Note: the PDK is modified. The flow below ran on ASAP7 with modified .lib files, in which the cells' delays, pin capacitances and power were randomly rescaled. The results are therefore not those of the original ASAP7. The other PDK files (.lef, .gds, wire RC) are unchanged.

**src/rtl/seg_decoder_if.sv**
```systemverilog
// Multiplexed 7-segment bus seen by seg_decoder: active-low segment lines and digit strobes.
interface seg_decoder_if #(
  parameter int NUM_DIGITS = 6
);
  logic [7:0]            seg_in;
  logic [NUM_DIGITS-1:0] an_in;

  modport master (output seg_in, output an_in);
  modport slave  (input  seg_in, input  an_in);
endinterface

```
**src/rtl/seg_decoder.sv**
```systemverilog
// Recovers per-digit symbol codes from a scanned 7-segment bus with a stability filter.
// Optional SEG_DECODE_DP_EN: treat seg_in[7] as decimal point and report it on dp_out.
module seg_decoder #(
  parameter int NUM_DIGITS    = 6,
  parameter int STABLE_CYCLES = 4,
  parameter int CNT_W         = 8,
  localparam int IDX_W        = (NUM_DIGITS > 1) ? $clog2(NUM_DIGITS) : 1
) (
  input  logic                    clk,
  input  logic                    rst_n,
  seg_decoder_if.slave            bus,
  output logic [5*NUM_DIGITS-1:0] code_out,
  output logic [NUM_DIGITS-1:0]   digit_valid,
  output logic                    update_pulse,
  output logic [IDX_W-1:0]        update_idx,
  output logic                    err_pulse,
  output logic [NUM_DIGITS-1:0]   dp_out
);
  // state   | meaning
  // IDLE    | bus unchanged since reset
  // SETTLE  | sample changed, counting identical samples
  // CAPTURE | sample stable long enough, decode and store this cycle
  // HOLD    | captured; wait for the next change before settling again
  typedef enum logic [1:0] {IDLE, SETTLE, CAPTURE, HOLD} state_t;

  state_t                state;
  logic [7:0]            seg_s1, seg_s2, seg_prev;
  logic [NUM_DIGITS-1:0] an_s1, an_s2, an_prev;
  logic [CNT_W-1:0]      cnt;
  logic                  change;
  logic [NUM_DIGITS-1:0] an_low;
  logic                  an_onehot;
  logic [IDX_W-1:0]      an_idx;
  logic [7:0]            key;
  logic                  dec_ok;
  logic [4:0]            dec_code;

  assign change = (seg_s2 != seg_prev) || (an_s2 != an_prev);

  always_comb begin
    an_low    = ~an_prev;
    an_onehot = (an_low != '0) && ((an_low & (an_low - NUM_DIGITS'(1))) == '0);
    an_idx    = '0;
    for (int i = 0; i < NUM_DIGITS; i++)
      if (an_low[i]) an_idx = IDX_W'(i);
  end

`ifdef SEG_DECODE_DP_EN
  // Table entries all have bit7 set, so forcing it high matches on the 7 segment lines only.
  assign key = {1'b1, seg_prev[6:0]};
`else
  assign key = seg_prev;
`endif

  always_comb begin
    dec_ok   = 1'b1;
    dec_code = 5'd19;
    case (key)
      8'hC0: dec_code = 5'd0;
      8'hF9: dec_code = 5'd1;
      8'hA4: dec_code = 5'd2;
      8'hB0: dec_code = 5'd3;
      8'h99: dec_code = 5'd4;
      8'h92: dec_code = 5'd5;
      8'h82: dec_code = 5'd6;
      8'hF8: dec_code = 5'd7;
      8'h80: dec_code = 5'd8;
      8'h90: dec_code = 5'd9;
      8'h88: dec_code = 5'd10;
      8'h83: dec_code = 5'd11;
      8'hC6: dec_code = 5'd12;
      8'hA1: dec_code = 5'd13;
      8'h86: dec_code = 5'd14;
      8'h8E: dec_code = 5'd15;
      8'hAF: dec_code = 5'd16;
      8'h87: dec_code = 5'd18;
      8'hFF: dec_code = 5'd19;
      default: dec_ok = 1'b0;
    endcase
  end

`ifdef SEG_DECODE_DP_EN
  logic [NUM_DIGITS-1:0] dp_r;
  assign dp_out = dp_r;
`else
  assign dp_out = '0;
`endif

  always_ff @(posedge clk or negedge rst_n) begin
    if (!rst_n) begin
      seg_s1       <= '1;
      seg_s2       <= '1;
      seg_prev     <= '1;
      an_s1        <= '1;
      an_s2        <= '1;
      an_prev      <= '1;
      cnt          <= '0;
      state        <= IDLE;
      code_out     <= {NUM_DIGITS{5'd19}};
      digit_valid  <= '0;
      update_pulse <= 1'b0;
      update_idx   <= '0;
      err_pulse    <= 1'b0;
`ifdef SEG_DECODE_DP_EN
      dp_r         <= '0;
`endif
    end else begin
      seg_s1       <= bus.seg_in;
      seg_s2       <= seg_s1;
      seg_prev     <= seg_s2;
      an_s1        <= bus.an_in;
      an_s2        <= an_s1;
      an_prev      <= an_s2;
      update_pulse <= 1'b0;
      err_pulse    <= 1'b0;

      if (change) cnt <= '0;
      else if (cnt < CNT_W'(STABLE_CYCLES)) cnt <= cnt + CNT_W'(1);

      case (state)
        IDLE:   if (change) state <= SETTLE;
        // Leave on the edge where the count reaches STABLE_CYCLES.
        SETTLE: if (!change && cnt == CNT_W'(STABLE_CYCLES - 1)) state <= CAPTURE;
        CAPTURE: begin
          state <= change ? SETTLE : HOLD;
          if (an_onehot) begin
            if (dec_ok) begin
              code_out[5*an_idx +: 5] <= dec_code;
              digit_valid[an_idx]     <= 1'b1;
              update_pulse            <= 1'b1;
              update_idx              <= an_idx;
`ifdef SEG_DECODE_DP_EN
              dp_r[an_idx]            <= ~seg_prev[7];
`endif
            end else begin
              err_pulse <= 1'b1;
            end
          end
        end
        HOLD:   if (change) state <= SETTLE;
        default: state <= IDLE;
      endcase
    end
  end
endmodule
```
**src/flat_wrapper.sv**
```systemverilog
// flat-port wrapper written by rule: the top's interface ports become plain ports
module seg_decoder_flat 
#(
  parameter int NUM_DIGITS    = 6,
  parameter int STABLE_CYCLES = 4,
  parameter int CNT_W         = 8,
  localparam int IDX_W        = (NUM_DIGITS > 1) ? $clog2(NUM_DIGITS) : 1
)
  (clk, rst_n, code_out, digit_valid, update_pulse, update_idx, err_pulse, dp_out, bus_seg_in, bus_an_in);
  seg_decoder_if #(.NUM_DIGITS(NUM_DIGITS)) bus_i ();
  input  logic clk;
  input  logic rst_n;
  output logic [5*NUM_DIGITS-1:0] code_out;
  output logic [NUM_DIGITS-1:0] digit_valid;
  output logic update_pulse;
  output logic [IDX_W-1:0] update_idx;
  output logic err_pulse;
  output logic [NUM_DIGITS-1:0] dp_out;
  input wire logic [$bits(bus_i.seg_in)-1:0] bus_seg_in;
  input wire logic [$bits(bus_i.an_in)-1:0] bus_an_in;
  assign bus_i.seg_in = bus_seg_in;
  assign bus_i.an_in = bus_an_in;
  seg_decoder #(.NUM_DIGITS(NUM_DIGITS), .STABLE_CYCLES(STABLE_CYCLES), .CNT_W(CNT_W)) u_core (.clk(clk), .rst_n(rst_n), .bus(bus_i), .code_out(code_out), .digit_valid(digit_valid), .update_pulse(update_pulse), .update_idx(update_idx), .err_pulse(err_pulse), .dp_out(dp_out));
endmodule
```
**config.mk**
```make
export PLATFORM = asap7
export DESIGN_NAME = seg_decoder_flat
export DESIGN_NICKNAME = d
export VERILOG_FILES = /design/src/rtl/seg_decoder_if.sv /design/src/rtl/seg_decoder.sv /design/src/flat_wrapper.sv
export SDC_FILE = /design/constraint.sdc
export NUM_CORES = 1
export LEC_CHECK = 0
export BC_NLDM_LIB_FILES = /design/modified/asap7sc7p5t_AO_RVT_FF_nldm_211120.lib /design/modified/asap7sc7p5t_INVBUF_RVT_FF_nldm_220122.lib /design/modified/asap7sc7p5t_OA_RVT_FF_nldm_211120.lib /design/modified/asap7sc7p5t_SIMPLE_RVT_FF_nldm_211120.lib /design/modified/asap7sc7p5t_SEQ_RVT_FF_nldm_220123.lib
export CAP_MARGIN = 15
export CORE_MARGIN = 1.2
export CORE_UTILIZATION = 25
export CORNER = BC
export CTS_BUF_LIST = BUFx16f_ASAP7_75t_R
export CTS_CLUSTER_DIAMETER = 50
export CTS_CLUSTER_SIZE = 16
export DETAILED_ROUTE_END_ITERATION = 10
export DONT_BUFFER_PORTS = 1
export GPL_TIMING_DRIVEN = 0
export SYNTH_ARGS = -nofsm -noshare
export SYNTH_HDL_FRONTEND = slang
export SYNTH_SLANG_ARGS = --single-unit
```
**constraint.sdc**
```tcl
# times in ps, capacitances in fF
create_clock -name clk -period 480 [get_ports clk]
set_input_delay 96 -clock clk [delete_from_list [all_inputs] [get_ports clk]]
set_output_delay 96 -clock clk [all_outputs]
set_load 1 [all_outputs]
```
**asap7_excerpts/config.mk**
```make
# Excerpt of asap7/config.mk
# The design's config.mk overrides what is set with ?=.
export DONT_USE_CELLS          = *x1p*_ASAP7* *xp*_ASAP7*
export DONT_USE_CELLS          += SDF* ICG*
export IO_PLACER_H             ?= M4
export IO_PLACER_V             ?= M5
export MIN_ROUTING_LAYER       ?= M2
export MIN_CLK_ROUTING_LAYER   ?= M4
export MAX_ROUTING_LAYER       ?= M7
```
**asap7_excerpts/tech.lef**
```lef
# Excerpt of asap7/lef/asap7_tech_1x_201209.lef
LAYER M1
  TYPE ROUTING ;
  DIRECTION VERTICAL ;
  PITCH 0.036 ;
  WIDTH 0.018 ;
END M1
LAYER M2
  TYPE ROUTING ;
  DIRECTION HORIZONTAL ;
  WIDTH 0.018 ;
  PITCH 0.045 0.036 ;
END M2
LAYER M3
  TYPE ROUTING ;
  DIRECTION VERTICAL ;
  PITCH 0.036 ;
  WIDTH 0.018 ;
END M3
LAYER M4
  TYPE ROUTING ;
  DIRECTION HORIZONTAL ;
  PITCH 0.048 ;
  WIDTH 0.024 ;
END M4
LAYER M5
  TYPE ROUTING ;
  DIRECTION VERTICAL ;
  PITCH 0.048 ;
  WIDTH 0.024 ;
END M5
LAYER M6
  TYPE ROUTING ;
  DIRECTION HORIZONTAL ;
  PITCH 0.064 ;
  WIDTH 0.032 ;
END M6
LAYER M7
  TYPE ROUTING ;
  DIRECTION VERTICAL ;
  PITCH 0.064 ;
  WIDTH 0.032 ;
  TYPE ROUTING ;
  DIRECTION VERTICAL ;
END M7
# Excerpt of asap7/lef/asap7sc7p5t_28_R_1x_220121a.lef
SITE asap7sc7p5t
  CLASS CORE ;
  SIZE 0.054 BY 0.270 ;
END asap7sc7p5t
```
**asap7_excerpts/setRC.tcl**
```tcl
# Excerpt of asap7/setRC.tcl
# Resistance in kohm and capacitance in fF, per um of wire. Final timing uses extracted values instead.
set_layer_rc -layer M2 -resistance 4.62311E-02 -capacitance 1.84542E-01
set_layer_rc -layer M3 -resistance 3.63251E-02 -capacitance 1.53955E-01
set_layer_rc -layer M4 -resistance 2.03083E-02 -capacitance 1.89434E-01
set_layer_rc -layer M5 -resistance 1.93005E-02 -capacitance 1.71593E-01
set_layer_rc -layer M6 -resistance 1.18619E-02 -capacitance 1.76146E-01
set_layer_rc -layer M7 -resistance 1.25311E-02 -capacitance 1.47030E-01
set_wire_rc -signal -resistance 3.23151E-02 -capacitance 1.73323E-01
set_wire_rc -clock -resistance 5.13971E-02 -capacitance 1.44549E-01
```
**asap7_excerpts/modified/cells.lib**
```liberty
/* Modified .lib (not the original ASAP7 values) */
/* An excerpt, not the whole library; the values are the modified ones that the flow read. Cells:
   for some kinds of gate, the type with the most instances after synthesis (run 1). Some cells of
   the worst setup path after layout (run 1) are included. Delay tables are given for some arcs of
   that path, cut to the rows and columns near its slews and loads. Where several tables fit an
   arc's edges, the slowest sets its delay; tables that set no delay on this path are left out.
   Further tables are examples, with their first few index points only. All files have the units and
   conditions of the first. Everything else is left out. */
/* /design/modified/asap7sc7p5t_AO_RVT_FF_nldm_211120.lib (modified) */
library (asap7sc7p5t_AO_RVT_FF_nldm_211120) {
  delay_model : table_lookup;
  capacitive_load_unit (1,ff);
  leakage_power_unit : "1pW";
  time_unit : "1ps";
  voltage_unit : "1V";
  input_threshold_pct_fall : 50;
  input_threshold_pct_rise : 50;
  nom_voltage : 0.77;
  output_threshold_pct_fall : 50;
  output_threshold_pct_rise : 50;
  slew_lower_threshold_pct_fall : 10;
  slew_lower_threshold_pct_rise : 10;
  slew_upper_threshold_pct_fall : 90;
  slew_upper_threshold_pct_rise : 90;
  lu_table_template (delay_template_7x7_x1) {
    variable_1 : input_net_transition;
    variable_2 : total_output_net_capacitance;
  }
  cell (AO21x1_ASAP7_75t_R) {
    area : 0.08748;
    leakage_power () {
      value : 58.2307;
    }
    pin (Y) {
      direction : output;
      function : "(A1 * A2) + (B)";
    }
    pin (A1) {
      direction : input;
      capacitance : 0.489806;
    }
    pin (A2) {
      direction : input;
      capacitance : 0.500997;
    }
    pin (B) {
      direction : input;
      capacitance : 0.501226;
    }
  }
  cell (AOI211x1_ASAP7_75t_R) {
    area : 0.17496;
    pin (Y) {
      direction : output;
      function : "(!A1 * !B * !C) + (!A2 * !B * !C)";
      timing () {
        related_pin : "C";
        timing_sense : negative_unate;
        timing_type : combinational;
        when : "(!A1 * A2 * !B)";
        cell_fall (delay_template_7x7_x1) {
          index_1 ("20, 40");
          index_2 ("5.76, 11.52, 23.04");
          values ( \
            "37.0615, 58.7411, 102.019", \
            "46.9709, 69.0877, 112.449" \
          );
        }
      }
    }
    pin (A1) {
      direction : input;
      capacitance : 0.723458;
    }
    pin (A2) {
      direction : input;
      capacitance : 0.78763;
    }
    pin (B) {
      direction : input;
      capacitance : 0.770308;
    }
    pin (C) {
      direction : input;
      capacitance : 0.837147;
    }
  }
}
/* /design/modified/asap7sc7p5t_INVBUF_RVT_FF_nldm_220122.lib (modified) */
library (asap7sc7p5t_INVBUF_RVT_FF_nldm_211120) {
  lu_table_template (delay_template_7x7_x1) {
    variable_1 : input_net_transition;
    variable_2 : total_output_net_capacitance;
  }
  power_lut_template (power_template_7x7_x1) {
    variable_1 : input_transition_time;
    variable_2 : total_output_net_capacitance;
  }
  cell (BUFx2_ASAP7_75t_R) {
    area : 0.0729;
    leakage_power () {
      value : 63.4944;
    }
    pin (Y) {
      direction : output;
      function : "A";
      timing () {
        related_pin : "A";
        timing_sense : positive_unate;
        timing_type : combinational;
        cell_rise (delay_template_7x7_x1) {
          index_1 ("10, 20");
          index_2 ("5.76, 11.52, 23.04");
          values ( \
            "24.7347, 33.9675, 52.1158", \
            "27.9571, 37.1886, 55.3498" \
          );
        }
      }
    }
    pin (A) {
      direction : input;
      capacitance : 0.438552;
    }
  }
  cell (INVx1_ASAP7_75t_R) {
    area : 0.04374;
    leakage_power () {
      value : 40.1179;
    }
    pin (Y) {
      direction : output;
      function : "!A";
      timing () {
        related_pin : "A";
        timing_sense : negative_unate;
        timing_type : combinational;
        cell_rise (delay_template_7x7_x1) {
          index_1 ("5, 10");
          index_2 ("0.72, 1.44, 2.88");
          values ( \
            "4.7877, 6.60815, 10.1729", \
            "6.15016, 8.15834, 11.707" \
          );
        }
      }
      internal_power () {
        related_pin : "A";
        rise_power (power_template_7x7_x1) {
          index_1 ("5, 10, 20");
          index_2 ("0.72, 1.44, 2.88");
          values ( \
            "0.13738, 0.141489, 0.14486", \
            "0.132274, 0.134746, 0.137249", \
            "0.134057, 0.135024, 0.13583" \
          );
        }
      }
    }
    pin (A) {
      direction : input;
      capacitance : 0.64953;
    }
  }
}
/* /design/modified/asap7sc7p5t_OA_RVT_FF_nldm_211120.lib (modified) */
library (asap7sc7p5t_OA_RVT_FF_nldm_211120) {
  lu_table_template (delay_template_7x7_x1) {
    variable_1 : input_net_transition;
    variable_2 : total_output_net_capacitance;
  }
  cell (OA21x2_ASAP7_75t_R) {
    area : 0.10206;
    leakage_power () {
      value : 125.497;
    }
    pin (Y) {
      direction : output;
      function : "(A1 * B) + (A2 * B)";
      timing () {
        related_pin : "A2";
        timing_sense : positive_unate;
        timing_type : combinational;
        cell_fall (delay_template_7x7_x1) {
          index_1 ("20, 40");
          index_2 ("1.44, 2.88");
          values ( \
            "32.9961, 36.7871", \
            "40.2664, 44.2153" \
          );
        }
      }
    }
    pin (A1) {
      direction : input;
      capacitance : 0.655458;
    }
    pin (A2) {
      direction : input;
      capacitance : 0.687399;
    }
    pin (B) {
      direction : input;
      capacitance : 0.6745;
    }
  }
}
/* /design/modified/asap7sc7p5t_SIMPLE_RVT_FF_nldm_211120.lib (modified) */
library (asap7sc7p5t_SIMPLE_RVT_FF_nldm_250407) {
  lu_table_template (delay_template_7x7) {
    variable_1 : input_net_transition;
    variable_2 : total_output_net_capacitance;
  }
  power_lut_template (power_template_7x7) {
    variable_1 : input_transition_time;
    variable_2 : total_output_net_capacitance;
  }
  cell (AND4x1_ASAP7_75t_R) {
    area : 0.10206;
    cell_leakage_power : 36.5094;
    leakage_power () {
      value : 36.5094;
    }
    pin (Y) {
      direction : output;
      function : "(A * B * C * D)";
      timing () {
        related_pin : "C";
        timing_sense : positive_unate;
        timing_type : combinational;
        cell_rise (delay_template_7x7) {
          index_1 ("10, 20, 40");
          index_2 ("2.88, 5.76");
          values ( \
            "35.6418, 45.7183", \
            "37.3525, 47.4397", \
            "40.2313, 50.4576" \
          );
        }
      }
    }
    pin (A) {
      direction : input;
      capacitance : 0.604983;
    }
    pin (B) {
      direction : input;
      capacitance : 0.56475;
    }
    pin (C) {
      direction : input;
      capacitance : 0.563142;
    }
    pin (D) {
      direction : input;
      capacitance : 0.579652;
    }
  }
  cell (MAJx2_ASAP7_75t_R) {
    area : 0.13122;
    cell_leakage_power : 86.049;
    leakage_power () {
      value : 86.049;
    }
    pin (Y) {
      direction : output;
      function : "(A * B) + (A * C) + (B * C)";
      timing () {
        related_pin : "A";
        timing_sense : positive_unate;
        timing_type : combinational;
        cell_rise (delay_template_7x7) {
          index_1 ("5, 10");
          index_2 ("1.44, 2.88, 5.76");
          values ( \
            "27.2957, 31.5187, 38.743", \
            "29.668, 33.8844, 41.0912" \
          );
        }
      }
    }
    pin (A) {
      direction : input;
      capacitance : 0.693093;
    }
    pin (B) {
      direction : input;
      capacitance : 1.31323;
    }
    pin (C) {
      direction : input;
      capacitance : 1.13091;
    }
  }
  cell (NAND2x1_ASAP7_75t_R) {
    area : 0.08748;
    cell_leakage_power : 84.7064;
    leakage_power () {
      value : 84.7064;
    }
    pin (Y) {
      direction : output;
      function : "(!A) + (!B)";
      timing () {
        related_pin : "A";
        timing_sense : negative_unate;
        timing_type : combinational;
        cell_rise (delay_template_7x7) {
          index_1 ("5, 10");
          index_2 ("0.72, 1.44");
          values ( \
            "10.0039, 12.5868", \
            "12.1182, 14.7166" \
          );
        }
      }
      internal_power () {
        related_pin : "B";
        rise_power (power_template_7x7) {
          index_1 ("5, 10, 20");
          index_2 ("0.72, 1.44, 2.88");
          values ( \
            "0.173525, 0.189719, 0.204536", \
            "0.158265, 0.172315, 0.188657", \
            "0.15287, 0.161275, 0.172551" \
          );
        }
      }
    }
    pin (A) {
      direction : input;
      capacitance : 0.744496;
    }
    pin (B) {
      direction : input;
      capacitance : 0.745579;
    }
  }
  cell (NOR2x1_ASAP7_75t_R) {
    area : 0.08748;
    cell_leakage_power : 38.0745;
    leakage_power () {
      value : 38.0745;
    }
    pin (Y) {
      direction : output;
      function : "(!A * !B)";
      timing () {
        related_pin : "A";
        timing_sense : negative_unate;
        timing_type : combinational;
        cell_rise (delay_template_7x7) {
          index_1 ("5, 10");
          index_2 ("0.72, 1.44, 2.88");
          values ( \
            "7.41358, 9.47765, 13.5147", \
            "8.74522, 10.8752, 14.9324" \
          );
        }
      }
    }
    pin (A) {
      direction : input;
      capacitance : 1.13302;
    }
    pin (B) {
      direction : input;
      capacitance : 1.14836;
    }
  }
  cell (OR4x1_ASAP7_75t_R) {
    area : 0.10206;
    cell_leakage_power : 88.0942;
    leakage_power () {
      value : 88.0942;
    }
    pin (Y) {
      direction : output;
      function : "(A) + (B) + (C) + (D)";
    }
    pin (A) {
      direction : input;
      capacitance : 0.696346;
    }
    pin (B) {
      direction : input;
      capacitance : 0.650464;
    }
    pin (C) {
      direction : input;
      capacitance : 0.649074;
    }
    pin (D) {
      direction : input;
      capacitance : 0.66827;
    }
  }
  cell (OR5x1_ASAP7_75t_R) {
    area : 0.11664;
    pin (Y) {
      direction : output;
      function : "(A) + (B) + (C) + (D) + (E)";
      timing () {
        related_pin : "E";
        timing_sense : positive_unate;
        timing_type : combinational;
        cell_fall (delay_template_7x7) {
          index_1 ("20, 40");
          index_2 ("2.88, 5.76");
          values ( \
            "45.0719, 54.1475", \
            "47.6376, 56.7469" \
          );
        }
      }
    }
    pin (A) {
      direction : input;
      capacitance : 0.60138;
    }
    pin (B) {
      direction : input;
      capacitance : 0.553827;
    }
    pin (C) {
      direction : input;
      capacitance : 0.551702;
    }
    pin (D) {
      direction : input;
      capacitance : 0.552133;
    }
    pin (E) {
      direction : input;
      capacitance : 0.595348;
    }
  }
  cell (TIEHIx1_ASAP7_75t_R) {
    area : 0.04374;
    cell_leakage_power : 0.761064;
    leakage_power () {
      value : 0.761064;
    }
    pin (H) {
      direction : output;
      function : "1";
    }
  }
  cell (XOR2x2_ASAP7_75t_R) {
    area : 0.16038;
    cell_leakage_power : 148.257;
    leakage_power () {
      value : 148.257;
    }
    pin (Y) {
      direction : output;
      function : "(A * !B) + (!A * B)";
      timing () {
        related_pin : "A";
        timing_sense : non_unate;
        timing_type : combinational;
        cell_rise (delay_template_7x7) {
          index_1 ("5, 10");
          index_2 ("1.44, 2.88, 5.76");
          values ( \
            "23.4709, 26.0977, 30.5693", \
            "24.9618, 27.5928, 32.0635" \
          );
        }
      }
    }
    pin (A) {
      direction : input;
      capacitance : 0.786703;
    }
    pin (B) {
      direction : input;
      capacitance : 0.854575;
    }
  }
}
/* /design/modified/asap7sc7p5t_SEQ_RVT_FF_nldm_220123.lib (modified) */
library (asap7sc7p5t_SEQ_RVT_FF_nldm_220123) {
  lu_table_template (delay_template_7x7) {
    variable_1 : input_net_transition;
    variable_2 : total_output_net_capacitance;
  }
  power_lut_template (passive_power_template_7x1) {
    variable_1 : input_transition_time;
  }
  cell (DFFASRHQNx1_ASAP7_75t_R) {
    area : 0.37908;
    leakage_power () {
      value : 143.003;
    }
    pin (QN) {
      direction : output;
      function : "IQN";
      timing () {
        related_pin : "CLK";
        timing_sense : non_unate;
        timing_type : rising_edge;
        cell_rise (delay_template_7x7) {
          index_1 ("5, 10, 20");
          index_2 ("0.72, 1.44, 2.88");
          values ( \
            "36.5745, 40.071, 45.8423", \
            "38.0744, 41.581, 47.3551", \
            "40.7551, 44.2621, 50.0357" \
          );
        }
      }
    }
    pin (CLK) {
      direction : input;
      capacitance : 0.472963;
      internal_power () {
        when : "(!D * !RESETN * !SETN * !QN)";
        rise_power (passive_power_template_7x1) {
          index_1 ("5, 10, 20");
          values ( \
            "0.284325, 0.280211, 0.276226" \
          );
        }
      }
    }
    pin (D) {
      direction : input;
      capacitance : 0.586023;
    }
    pin (RESETN) {
      direction : input;
      capacitance : 0.754734;
    }
    pin (SETN) {
      direction : input;
      capacitance : 1.09459;
    }
    ff (IQN,IQNN) {
      clear : "!SETN";
      clocked_on : "CLK";
      next_state : "!D";
      preset : "!RESETN";
    }
  }
}
```
(results with the modified .lib)
; ---- Word-level counts from Yosys, hierarchy flattened
; Index checks and enable logic that the tools add are counted.
; W data, S select, Z words.
[op_classes]
addsub = 3
multipliers = 1
n_lt_le_gt_ge = 3
n_eq_ne = 27
shift = 2
n_mux = 22
bitwise = 3
reduce_logical = 13
[op_table]
columns = cell, count
row1 = $eq A8 B8 Y1 const B, 19
row2 = $pmux W5 S18, 1
row3 = $neg A6 Y34, 1
row4 = $shift A5 B34 Y30 const A, 1
row5 = $shiftx A5 B34 Y30, 1
row6 = $bwmux W30, 1
row7 = $reduce_or A19 Y1, 1
row8 = $mux W8, 2
row9 = $mux W3, 4
row10 = $mux W1, 9
row11 = $add A8 B1 Y8 const B, 1
row12 = $eq A8 B2 Y1 const B, 1
row13 = $lt A8 B3 Y1 const B, 1
row14 = $ne A8 B8 Y1, 1
row15 = $and A6 B6 Y6, 1
row16 = $logic_not A6 Y1, 1
row17 = $mul A3 B3 Y6 const A, 1
row18 = $mux W2, 3
row19 = $ne A6 B6 Y1, 1
row20 = $not A6 Y6, 1
row21 = $or A6 B6 Y6, 1
row22 = $pmux W2 S3, 1
row23 = $reduce_bool A6 Y1, 1
row24 = $sub A6 B1 Y6 const B, 1
row25 = 14 further kinds, 18
[word_totals]
ff_bits = 93
input_bits = 16
out_inout_bits = 47
elab_cells = 87

; ---- Depth between registers and ports, before layout
; Gate-level depths: netlist (run 1).
[logic_depth]
ltp_word = 11
ltp_mapped = 9
mapped_depth_nobuf = 7

; ---- Worst setup path after synthesis (run 1)
; OpenSTA, ideal clock, no wires.
[synth_timing]
path_kind = reg2reg
startpoint = reg u_core.seg_prev[6] (netlist: u_core.key[6])
endpoint = reg u_core.code_out[4]
arrival_time_ps = 318.9
t_required_ps = 473.8
path_slack_ps = 154.9
stages_incl_launch_ff = 8
n_path_buf = 1
synth_period_minus_slack_ps = 325.1
path_cell_list = DFFASRHQNx1 -> BUFx4f -> OR5x2 -> NOR2x2 -> AOI211x1 -> AO31x2 -> OR5x1 -> OA21x2
[synth_via]
elab_chain_len = 4
word_cells_on_any_way = 25
classes_between = 19 x eq/ne / 1 x shift / 3 x mux / 2 x reduce/logical
[synth_rtl]
columns = item, line_no
row1 = from (decl), seg_decoder.sv:27  ; logic [7:0] seg_s1, seg_s2, seg_prev;
row2 = from (signal assigned), seg_decoder.sv:110  ; seg_prev <= seg_s2;
row3 = $eq A8 B8 Y1, seg_decoder.sv:58  ; case (key)
row4 = $pmux W5 S18 or $reduce_or A19 Y1 (tied branches), --
row5 = $shiftx A5 B34 Y30 or $mux W1 (tied branches), "seg_decoder.sv:128, seg_decoder.sv:58"
row6 = $bwmux W30 or $reduce_and A3 Y1 (tied branches), --
row7 = to (signal assigned), seg_decoder.sv:99  ; code_out <= {NUM_DIGITS{5'd19}};
row8 = "to (signal, indexed assignment)", seg_decoder.sv:128  ; code_out[5*an_idx +: 5] <= dec_code;
row9 = to (decl), seg_decoder.sv:12  ; output logic [5*NUM_DIGITS-1:0] code_out,
; Parallel ways exist; a longest one is shown, timed or not.
; A chain may end at the register's enable or synchronous reset.

; ---- Worst setup path after layout (run 1)
[layout_timing]
startpoint = reg u_core.seg_prev[0] (netlist: u_core.key[0])
endpoint = reg u_core.code_out[9]
; Same word-level chain as after synthesis.

; ---- The excerpt's cells in the synthesized netlist (run 1)
[synth_cell_usage]
columns = cell_type, count, area_um2
row1 = DFFASRHQNx1, 93, 35.254
row2 = INVx1, 84, 3.674
row3 = NAND2x1, 47, 4.112
row4 = OA21x2, 35, 3.572
row5 = BUFx2, 15, 1.094
row6 = OR4x1, 13, 1.327
row7 = AO21x1, 11, 0.962
row8 = NOR2x1, 10, 0.875
row9 = XOR2x2, 8, 1.283
row10 = AND4x1, 6, 0.612
row11 = OR5x1, 4, 0.467
row12 = AOI211x1, 2, 0.350
row13 = MAJx2, 1, 0.131
row14 = TIEHIx1, 1, 0.044
row15 = types not in the excerpt (21), 70, 8.427
row16 = all cells, 400, 62.184

; ---- Worst setup path after layout (run 1), arc by arc
; With extracted wires. A load is pins plus wire; the timer also models wire resistance, so a delay can differ from the table's value at that load.
[layout_launch]
path_kind = reg2reg
launch_clk_at_ps = 41.8
[layout_arcs]
columns = cell_type, pins, edge_in_out, input_wire_delay_ps, input_transition_ps, load_cap_fF, cell_delay_ps, out_arrival_ps
row1 = DFFASRHQNx1, CLK->QN, rise->rise, 0.0, 11.1, 1.55, 42.3, 84.0
row2 = BUFx2, A->Y, rise->rise, 0.1, 18.9, 9.92, 33.4, 117.6
row3 = AND4x1, B->Y, rise->rise, 1.4, 40.9, 0.67, 31.5, 150.5
row4 = AND4x1, C->Y, rise->rise, 0.1, 12.6, 3.36, 37.5, 188.0
row5 = AOI211x1, C->Y, rise->fall, 0.8, 32.1, 7.15, 47.9, 236.7
row6 = AO31x2, A3->Y, fall->fall, 0.4, 122.1, 7.51, 63.2, 300.3
row7 = OR5x1, E->Y, fall->fall, 0.9, 39.8, 4.75, 52.8, 354.0
row8 = OA21x2, A2->Y, fall->fall, 1.3, 36.9, 0.70, 37.1, 392.4
[layout_capture]
arrival_time_ps = 392.4
t_required_ps = 516.4
path_slack_ps = 123.9

(results with the modified .lib)
==> impl_results.md, run 1 <==
- Status: finished clean
- Req. time, crit path: 516 ps
- Port bufs: 0
- Sequential share of the synthesized area: 0.567
- Area of placed instances: 69.8 um^2
- Endpoint, Worst Hold: u_core.seg_s2[1]$_DFF_PN1_
- Num CTS Buffers: 9
- H-tree Lvls: 3
- Routed wire per std cell: 1.78 um
- Die width: 18.2 um
- Fin crit share: 0.742
- Unrepaired setup endpoints after global routing: no
- Hold_sp: u_core.seg_s1[1]$_DFF_PN1_
- HP Class: reg2reg
- Starting Density: 0.257
- FMAX: 2.81 GHz
- CP Class: reg2reg
- TritonCTS clock tree: built
- Reg2reg start: u_core.key[0]$_DFF_PN1_
- Setup TNS: 0 ps
- Post-synthesis register bit count: 93
- Syn Std Cell Area: 62.2 um^2
- Final setup violating endpoints: 0
- Fillers: 1067
- Share of cells above drive strength 1: 0.207
- Die area: 330 um^2
- Crit path DAT: 392 ps
- CORE AREA: 242 um^2
- Critical Path Fanout Max: 10
- Crit. End Element: flip-flop
- # diodes: 0
- Power consumption: 0.000427 W
- Area occupied by multi-input gates: 21.6 um^2
- CTS Hold Buffers Added: 0
- Vias/cell: 5.96
- Vias in the first global route: 3360
- Height of the die: 18.2 um
- Asr flop ratio synth: 1.00
- # Max-Cap Violations: 0
- Global-route wire length before repair: 1.76 mm
- Nets@finish: 524
- Inst Count DP: 611
- Leakage power: 28.5 nW
- Fin area: 73.4 um^2
- Detailed placement HPWL: 803 um
- Gp weighted congestion: 0.526
- Total Routing Usage GR: 0.0424
- Syn avg cell area: 0.155 um^2
- Seq. cell area: 35.3 um^2
- DRT Wirelength: 1.12 mm
- Tightest Pin Transition: 297 ps
- Hold Path Depth: 1
- Synth warn: 1
- Fin cells: 627
- Post-cts resize count: 0
- R2r endpoint: u_core.code_out[9]$_DFFE_PN1P_
- Bufs on Longest Clock Path: 2
- Fin. max-slew vios: 0
- 1st-iter DRT viols: 150
- Top_reg_cell synth: DFFASRHQNx1
- R2r setup slk: 124 ps
- Total iterations of the first detailed-routing run: 2
- Syn Inst Count: 400
- Clock sink count: 93
- Clock Pin Slew Worst Setup and Hold Paths: 11 ps
- ANT nets after route: 0
- Post-CTS Setup Bufs: 0
- Min Hold Slack: 28.7 ps
- Pin count of the biggest net entering global routing: 94
- Total number of vias: 3735
- Reg2Reg Depth: 7
- Worst-Skew Late Latency: 43 ps
- Power density over the cells: 5820 nW/um^2
- Final Hold Fails: 0
- Post-Route Skew: 3.48 ps
- Slew HR: 0.0710
- Io pins: 63
- Layout Area Growth over Synthesis: 18.1%
- Drt drc: 0
- Final min period: 356 ps
- Library cells used by synthesis: 35
- Rows: 57
- Worst Setup Start Kind: flip-flop
- GRT overflow: 0
- Max IR drop VDD: 2.60 mV
- Root Driver: BUFx16f
sequential cells by signal, indices dropped and copies added, names as in the netlist:
register / cells
u_core.state: 2
u_core.seg_s1: 8
u_core.update_pulse: 1
u_core.key: 8
u_core.an_s1: 6
u_core.an_s2: 6
u_core.an_prev: 6
u_core.seg_s2: 8
u_core.code_out: 30
u_core.err_pulse: 1
u_core.cnt: 8
u_core.update_idx: 3
u_core.digit_valid: 6
power by group:
| group | switching (W) | internal, W | leakage, nW |
|---|---|---|---|
| registers | 0.00000355 | 0.000169 | 7.57 |
| logic | 0.0000216 | 0.00000993 | 18.3 |
| clock network | 0.000114 | 0.000109 | 2.66 |
metrics by stage:
| stage | setup WS, ps | util |
|---|---|---|
| 6_report | 124 | 0.304 |
| 5_1_grt | 114 | 0.304 |
| 3_5_place_dp | 128 | 0.288 |
| 4_1_cts | 124 | 0.304 |
| 3_3_place_gp | 128 | 0.288 |
| 2_1_floorplan | 155 | - |
how the worst max path moves through the flow:
stage                       startpoint                        endpoint  slack, ps
5_1_grt        u_core.key[0]$_DFF_PN1_  u_core.code_out[5]$_DFFE_PN1P_        114
3_5_place_dp   u_core.key[6]$_DFF_PN1_  u_core.code_out[9]$_DFFE_PN1P_        128
2_1_floorplan  u_core.key[6]$_DFF_PN1_  u_core.code_out[4]$_DFFE_PN1P_        155
3_3_place_gp   u_core.key[6]$_DFF_PN1_  u_core.code_out[9]$_DFFE_PN1P_        128
4_1_cts        u_core.key[6]$_DFF_PN1_  u_core.code_out[9]$_DFFE_PN1P_        124
6_report       u_core.key[0]$_DFF_PN1_  u_core.code_out[9]$_DFFE_PN1P_        124
cell type report:
cell class | instances | area share
Buffer | 19 | 0.0208
Clock buffer | 9 | 0.0393
Clock inverter | 7 | 0.0107
Inverter | 85 | 0.0510
Multi-Input combinational cell | 201 | 0.294
Sequential cell | 93 | 0.480
Tap cell | 114 | 0.0453
Tie cell | 99 | 0.0590
cell usage in the layout, fill, tap and decap left out, types with 2 or more instances in the layout:
cell / netlist / layout
DFFASRHQNx1: 93 / 93
TIEHIx1: 1 / 93
INVx1: 84 / 86
NAND2x1: 47 / 47
OA21x2: 35 / 35
BUFx2: 15 / 15
OR4x1: 13 / 13
OR3x1: 12 / 12
AO21x1: 11 / 11
NOR2x1: 10 / 10
OR2x2: 9 / 9
BUFx16f: 0 / 9
XOR2x2: 8 / 8
AO31x2: 7 / 7
AND4x1: 6 / 6
AND2x2: 6 / 6
TIELOx1: 1 / 6
AND3x1: 5 / 5
AO22x1: 5 / 5
OR5x1: 4 / 4
OAI21x1: 4 / 4
BUFx4f: 3 / 3
AOI21x1: 3 / 3
INVx5: 0 / 3
INVx3: 1 / 2
OA211x2: 2 / 2
AOI211x1: 2 / 2
NAND3x1: 2 / 2
AO221x1: 2 / 2
OAI22x1: 2 / 2
worst max-delay path, cell delays in order (launching register included):
cell and delay, ps:
DFFASRHQNx1 42, BUFx2 33, AND4x1 31, AND4x1 37, AOI211x1 48, AO31x2 63
OR5x1 53, OA21x2 37
kinds of logic (layout without fill, tap and decap cells):
family,count (synthesis),after routing,share of synthesized area
adder cells (fa/ha/maj),1,1,0.00211
AO/OA/AOI/OAI,74,74,0.145
buffers and inverters,104,120,0.0849
other,2,99,0.00141
flip-flops,93,93,0.567
AND/OR/NAND/NOR,117,117,0.176
XOR/XNOR,9,9,0.0232
cells in the mapped netlist (all sizes together) (7+ instances only):
library cell	number	share of area
DFFASRHQN	93	0.57
INV	85	0.060
NAND2	47	0.066
OA21	35	0.057
BUF	19	0.025
OR4	13	0.021
OR3	12	0.017
AO21	11	0.015
NOR2	11	0.016
OR2	9	0.013
XOR2	8	0.021
AO31	7	0.026
per-layer routing:
metal | vias up | wire (um) | GRT usage
M7 | - | 0 | 0
M6 | 0 | 0 | 0
M5 | 0 | 36 | 0.0138
M4 | 35 | 112 | 0.0190
M3 | 199 | 502 | 0.0747
M2 | 2116 | 464 | 0.103
M1 | 1385 | - | -
Power figures use the tool's default switching activity.
==> inputs of run 2 (changes only) <==
Clock period 480 ps to 305 ps, I/O delays scaled along.
(results with the modified .lib)
==> run 2 against run 1 <==
  * Critical path depth rose by 2
  * Routed wire length rose by 0.36%
  * Largest power group unchanged
  * Clock power rose by 53%
  * Critical path type unchanged
  * Largest cell class unchanged
  * Register-to-register slack got worse by 120 ps
  * Worst hold slack got worse by 25 ps
  * Highest routed layer unchanged
  * First-iteration DRC count fell by 22%
==> impl_results.md, run 2 (synthesized netlist as in run 1, its figures left out) <==
- Net Sw Frac: 0.322 (-0.00462)
- Fillers: 1092 (+2.3%)
- Power density over the cells: 8780 nW/um^2 (+51%)
- Worst-path cell chain: BUFx6f -> OR5x2 -> BUFx6f -> BUFx6f -> NOR2x2 -> AOI211x1 -> AO31x2 -> OR5x1 -> OA21x2
- Gp weighted congestion: 0.535 (+1.8%)
- Combinational cell fraction of total power: 0.082 (+0.008)
- Hold_sp: bus_an_in[5]
- Status: finished clean
- CP max stage cell: OR5x1
- Total number of vias: 3763 (+0.75%)
- Height of the die: 18.2 um (unchanged)
- Worst Setup Start Kind: flip-flop
- CP Class: reg2reg
- Vias in the first global route: 3475 (+3.4%)
- Pin count of the biggest net entering global routing: 94 (unchanged)
- Io pins: 63 (unchanged)
- Global-route wire length before repair: 1.82 mm (+3.5%)
- Commonest non-fill, non-tap cells in the layout: DFFASRHQNx1, TIEHIx1, INVx1, NAND2x1, OA21x2
- Reg power frac: 0.406 (+0.003)
- Clock sink count: 93 (unchanged)
- Reg2Reg Depth: 9 (+2)
- Critical Path Fanout Max: 7 (-3)
- Fin area: 76.0 um^2 (+3.6%)
- Final setup violating endpoints: 0 (unchanged)
- 1st-iter DRT viols: 117 (-22%)
- Min Hold Slack: 3.43 ps (-25.3 ps)
- Area of placed instances: 69.8 um^2 (about the same)
- Layout Area Growth over Synthesis: 22.3%
- Clock network fraction of design power: 0.512 (-0.011)
- Fin. max-slew vios: 0 (unchanged)
- FMAX: 3.30 GHz (+17%)
- Total iterations of the first detailed-routing run: 3 (+1)
- R2r setup slk: 2 ps (-122 ps)
- Req. time, crit path: 341 ps (-175 ps)
- Reg with most FFs: u_core.code_out
- Unrepaired setup endpoints after global routing: yes
- Worst-Skew Late Latency: 45 ps (about the same)
- DRT Wirelength: 1.12 mm (+0.36%)
- Root Driver: BUFx16f
- Tightest Pin Transition: 138 ps (-159 ps)
- Largest register FFs: 30 (unchanged)
- TritonCTS clock tree: built
- Num CTS Buffers: 9 (unchanged)
- Starting Density: 0.257 (unchanged)
- GRT overflow: 0 (unchanged)
- Fin crit share: 0.994 (+0.252)
- Post-Route Skew: 5.36 ps (+1.88 ps)
- Die area: 330 um^2 (unchanged)
- Total Routing Usage GR: 0.0429 (+0.000457)
- CP dominant cell by count: BUFx6f
- Clock Pin Slew Worst Setup and Hold Paths: 13 ps (+2 ps)
- Internal: 0.000453 W (+57%)
- Crit path DAT: 339 ps (-53 ps)
- Leakage power: 31.7 nW (+11%)
- H-tree Lvls: 3 (unchanged)
- Routed wire per std cell: 1.73 um (-3.0%)
- Die width: 18.2 um (unchanged)
- Switching pwr: 0.000215 W (+54%)
- Rows: 57 (unchanged)
- Reg2reg start: u_core.key[3]$_DFF_PN1_
- Nets@finish: 546 (+4.2%)
- # diodes: 0 (unchanged)
- Vias/cell: 5.80 (-2.7%)
- CTS Hold Buffers Added: 0 (unchanged)
- Crit. End Element: flip-flop
- # Max-Cap Violations: 0 (unchanged)
- Drt drc: 0 (unchanged)
- Port bufs: 0 (unchanged)
- Bufs on Longest Clock Path: 2 (unchanged)
- Final min period: 303 ps (-53.0 ps)
- CORE AREA: 242 um^2 (unchanged)
- Hold Path Depth: 0 (-1)
- Detailed placement HPWL: 811 um (+0.97%)
- HP Class: in2reg
- ANT nets after route: 0 (unchanged)
- CP max stage delay: 46 ps (-17 ps)
- R2r endpoint: u_core.code_out[9]$_DFFE_PN1P_
- Max IR drop VDD: 3.79 mV (+46%)
- Share of cells above drive strength 1: 0.250 (+0.0438)
- Final Hold Fails: 0 (unchanged)
- Slew HR: 0.569 (+0.498)
- Endpoint, Worst Hold: u_core.an_s1[5]$_DFF_PN1_
[run 2: routing by layer]
layer	GRT usage	vias up	wire [um]
M1	-	1429	-
M2	0.106	2102	462
M3	0.0784	205	519
M4	0.0184	27	119
M5	0.00913	0	17
M6	0	0	0
M7	0	-	0
[run 2: what timing repair did]
action                                  4_1_cts  5_1_grt
resized for setup                            17        7
cloned                                        0        0
endpoints found under the setup margin       33       32
setup buffers                                11       12
pin swaps                                     6        5
[run 2: cell type report]
| type | instances | area (um^2) | area share |
|---|---|---|---|
| clock inverters | 7 | 0.481 | 0.00633 |
| repair buffers | 23 | 2.30 | 0.0303 |
| plain buffers | 18 | 1.78 | 0.0234 |
| flip-flops and latches | 93 | 35.3 | 0.464 |
| tie cells | 99 | 4.33 | 0.0570 |
| multi-input cells | 201 | 21.9 | 0.288 |
| inverters | 85 | 3.76 | 0.0495 |
| well taps | 114 | 3.32 | 0.0437 |
| clock buffers | 9 | 2.89 | 0.0380 |
[run 2: power by group through the flow]
stage          clock, W  combinational (W)  sequential (W)
2_1_floorplan         0          0.0000446        0.000275
3_3_place_gp          0          0.0000492        0.000276
3_5_place_dp          0          0.0000491        0.000276
4_1_cts        0.000348          0.0000524        0.000271
5_1_grt        0.000363          0.0000586        0.000271
6_report       0.000342          0.0000547        0.000271
[run 2: worst max-delay path by stage]
stage	start	end	cells past startpoint
after global placement	u_core.key[1]$_DFF_PN1_	u_core.code_out[8]$_DFFE_PN0P_	8
after detailed placement	u_core.key[1]$_DFF_PN1_	u_core.code_out[8]$_DFFE_PN0P_	8
final	u_core.key[3]$_DFF_PN1_	u_core.code_out[9]$_DFFE_PN1P_	9
after CTS	u_core.key[3]$_DFF_PN1_	u_core.code_out[9]$_DFFE_PN1P_	9
after global routing	u_core.key[3]$_DFF_PN1_	u_core.code_out[9]$_DFFE_PN1P_	9
after floorplan	u_core.key[7]$_DFF_PN1_	u_core.code_out[5]$_DFFE_PN1P_	8
[run 2: metrics by stage]
step	setup TNS, ps	util	power (W)	setup slack, ps	instances
CTS	0	0.309	0.000671	1.64	638
detailed placement	-1109	0.289	0.000325	-42.2	611
global placement	-1153	0.289	0.000325	-43.8	611
floorplan	-221	-	0.000320	-12.8	497
finish	0	0.314	0.000667	1.93	649
global route	-30.0	0.314	0.000693	-4.39	649
[run 2: worst max-delay path: cells and delay by family (launching register included)]
family / cells / cell delay, ps
flops: 1 / 41
simple gates: 3 / 96
buf+inv: 3 / 52
compound gates: 3 / 103
==> inputs of run 3 (changes only) <==
Settings changed: CORE_UTILIZATION 25 to 56, PLACE_DENSITY from default to 0.77, RECOVER_POWER from default to 50.
(results with the modified .lib)
==> run 3 against run 2 <==
  * The run now ends with setup timing unresolved
  * Routed wire length decreased by 9.2%
  * Worst hold slack got worse by 0.17 ps
  * Non-clock buffer count decreased by 1
  * Register-to-register slack got worse by 6 ps
  * Flip-flop and latch count unchanged
  * Clock skew decreased by 1.5 ps
  * Worst setup slack got worse by 5.9 ps
  * Critical path depth unchanged
  * Clock power about the same
  * Global-route usage increased by 3.2 points
  * First-iteration DRC count decreased by 25%
  * Sequential share of layout area increased by 0.90 points
==> impl_results.md, run 3 (synthesized netlist as in run 1, its figures left out) <==
- Reg with most FFs: u_core.code_out
- Final setup violating endpoints: 8 (+8)
- Commonest non-fill, non-tap cells in the layout: DFFASRHQNx1, TIEHIx1, INVx1, NAND2x1, OA21x2
- Detailed placement HPWL: 710 um (-12%)
- Reg2reg start: u_core.key[7]$_DFF_PN1_
- Largest register FFs: 30 (unchanged)
- Fin. max-slew vios: 0 (unchanged)
- Share of cells above drive strength 1: 0.247 (-0.00328)
- GRT overflow: 0 (unchanged)
- Root Driver: BUFx16f
- 1st-iter DRT viols: 88 (-25%)
- Vias/cell: 6.18 (+6.6%)
- Worst-Skew Late Latency: 43 ps (-2 ps)
- CP startpoint: u_core.key[7]$_DFF_PN1_
- Area occupied by multi-input gates: 21.8 um^2 (-0.60%)
- Num CTS Buffers: 9 (unchanged)
- Reg power frac: 0.406 (about the same)
- Failing checks: setup timing
- TritonCTS clock tree: built
- M3 wire len: 528 um (+1.7%)
- Status: finished, violations left
- Total number of vias: 3771 (+0.21%)
- Height of the die: 12.9 um (-29%)
- FMAX: 3.24 GHz (-1.9%)
- Fin crit share: 1.01 (+0.0193)
- DRT Wirelength: 1.02 mm (-9.2%)
- M4 routed WL: 113 um (-5.0%)
- Reg2Reg Depth: 9 (unchanged)
- Crit. End Element: flip-flop
- Layout Area Growth over Synthesis: 20.0%
- Global-route wire length before repair: 1.64 mm (-10%)
- Clock sink count: 93 (unchanged)
- Die area: 167 um^2 (-49%)
- Max IR drop VDD: 4.30 mV (+13%)
- Final Hold Fails: 0 (unchanged)
- Drt drc: 0 (unchanged)
- Gp weighted congestion: 0.543 (+1.5%)
- Fin area: 74.6 um^2 (-1.9%)
- Internal: 0.000454 W (+0.29%)
- Starting Density: 0.579 (+0.321)
- Final WS setup: -3.96 ps (-5.89 ps)
- Seq. cell area: 35.3 um^2 (unchanged)
- Die width: 12.9 um (-29%)
- Routed wire per std cell: 1.67 um (-3.4%)
- Leakage power: 31.0 nW (-2.2%)
- Vias in the first global route: 3481 (+0.17%)
- Fillers: 498 (-54%)
- # Max-Cap Violations: 0 (unchanged)
- Net Sw Frac: 0.319 (-0.00299)
- Final min period: 309 ps (+5.89 ps)
- Inst Count DP: 573 (-6.2%)
- Clock Pin Slew Worst Setup and Hold Paths: 11 ps (-3 ps)
- Nets@finish: 545 (-0.18%)
- Total iterations of the first detailed-routing run: 4 (+1)
- Total Routing Usage GR: 0.0750 (+0.0321)
- Combinational cell fraction of total power: 0.083 (about the same)
- Port bufs: 0 (unchanged)
- Worst Setup Start Kind: flip-flop
- H-tree Lvls: 3 (unchanged)
- WL M2: 344 um (-26%)
- CORE AREA: 107 um^2 (-56%)
- Tightest Pin Transition: 119 ps (-18.6 ps)
- Pin count of the biggest net entering global routing: 94 (unchanged)
- ANT nets after route: 0 (unchanged)
- HP Class: in2async
- CP Class: reg2reg
- Post-Route Skew: 3.87 ps (-1.49 ps)
- Critical Path Fanout Max: 7 (unchanged)
- Req. time, crit path: 341 ps (about the same)
- Fin cells: 610 (-6.0%)
- Unrepaired setup endpoints after global routing: yes
- Area of placed instances: 68.7 um^2 (-1.6%)
- Power density over the cells: 8940 nW/um^2 (+1.8%)
- Slew HR: 0.627 (+0.0581)
- Bufs on Longest Clock Path: 2 (unchanged)
- Clock network fraction of design power: 0.511 (about the same)
- Switching pwr: 0.000212 W (-1.1%)
- Crit path DAT: 345 ps (+5 ps)
- Io pins: 63 (unchanged)
- Power consumption: 0.000666 W (-0.15%)
- Rows: 38 (-33%)
- # diodes: 0 (unchanged)
## run 3: stage by stage
stage / TNS (ps) / util / hold slack, ps / worst slack (ps)
after global routing: -98.5 / 0.694 / 3.21 / -9.81
after CTS: 0 / 0.679 / 2.37 / 1.28
final: -10.0 / 0.694 / 3.25 / -3.96
after global placement: -940 / 0.639 / 29.9 / -36.0
after detailed placement: -1005 / 0.639 / 30.2 / -38.3
after floorplan: -221 / - / 29.9 / -12.8
## run 3: power groups by stage
stage | combinational (W) | sequential [W] | clock, W
2_1_floorplan | 0.0000446 | 0.000275 | 0
3_3_place_gp | 0.0000480 | 0.000276 | 0
3_5_place_dp | 0.0000486 | 0.000276 | 0
4_1_cts | 0.0000503 | 0.000271 | 0.000344
5_1_grt | 0.0000588 | 0.000271 | 0.000358
6_report | 0.0000552 | 0.000271 | 0.000341
## run 3: path summary, 6_finish.rpt
kind | endpoint | slack (ps)
min reg2reg | u_core.seg_s2[3]$_DFF_PN1_ | 29
max | u_core.code_out[9]$_DFFE_PN1P_ | -4
min | u_core.digit_valid[2]$_DFFE_PN0P_ | 3
max in group asynchronous | u_core.seg_s1[0]$_DFF_PN1_ | 237
min in group clk | u_core.an_s1[4]$_DFF_PN1_ | 6
max reg2reg | u_core.code_out[9]$_DFFE_PN1P_ | -4
## run 3: area by class of cell
type,instances,share of cell area
inverter,85,0.0504
clock inverter,7,0.00684
multi-input combinational,201,0.292
sequential,93,0.473
buffer,19,0.0240
timing repair buffer,21,0.0276
tap,76,0.0297
clock buffer,9,0.0387
tie,99,0.0581
## run 3: worst max-delay path, cell delays in order (launching register included)
cell and delay [ps]:
DFFASRHQNx1 40, BUFx6f 21, OR5x2 44, BUFx6f 18, BUFx6f 14, NOR2x2 8
AOI211x1 28, AO31x2 45, OR5x1 47, OA21x2 36
## run 3: what timing repair did
item / 4_1_cts / 5_1_grt
setup endpoints to repair: 33 / 33
gates resized for setup: 11 / 7
hold endpoints to repair: 0 / 1
setup buffers: 6 / 14
pin swaps: 5 / 8
hold buffers: 0 / 1
## run 3: layer usage
metal,global-route usage,share of wire,up-vias
M1,-,-,1427
M2,0.160,0.34,2076
M3,0.157,0.52,229
M4,0.0250,0.11,39
M5,0.0270,0.030,0
M6,0,0,0
M7,0,0,-
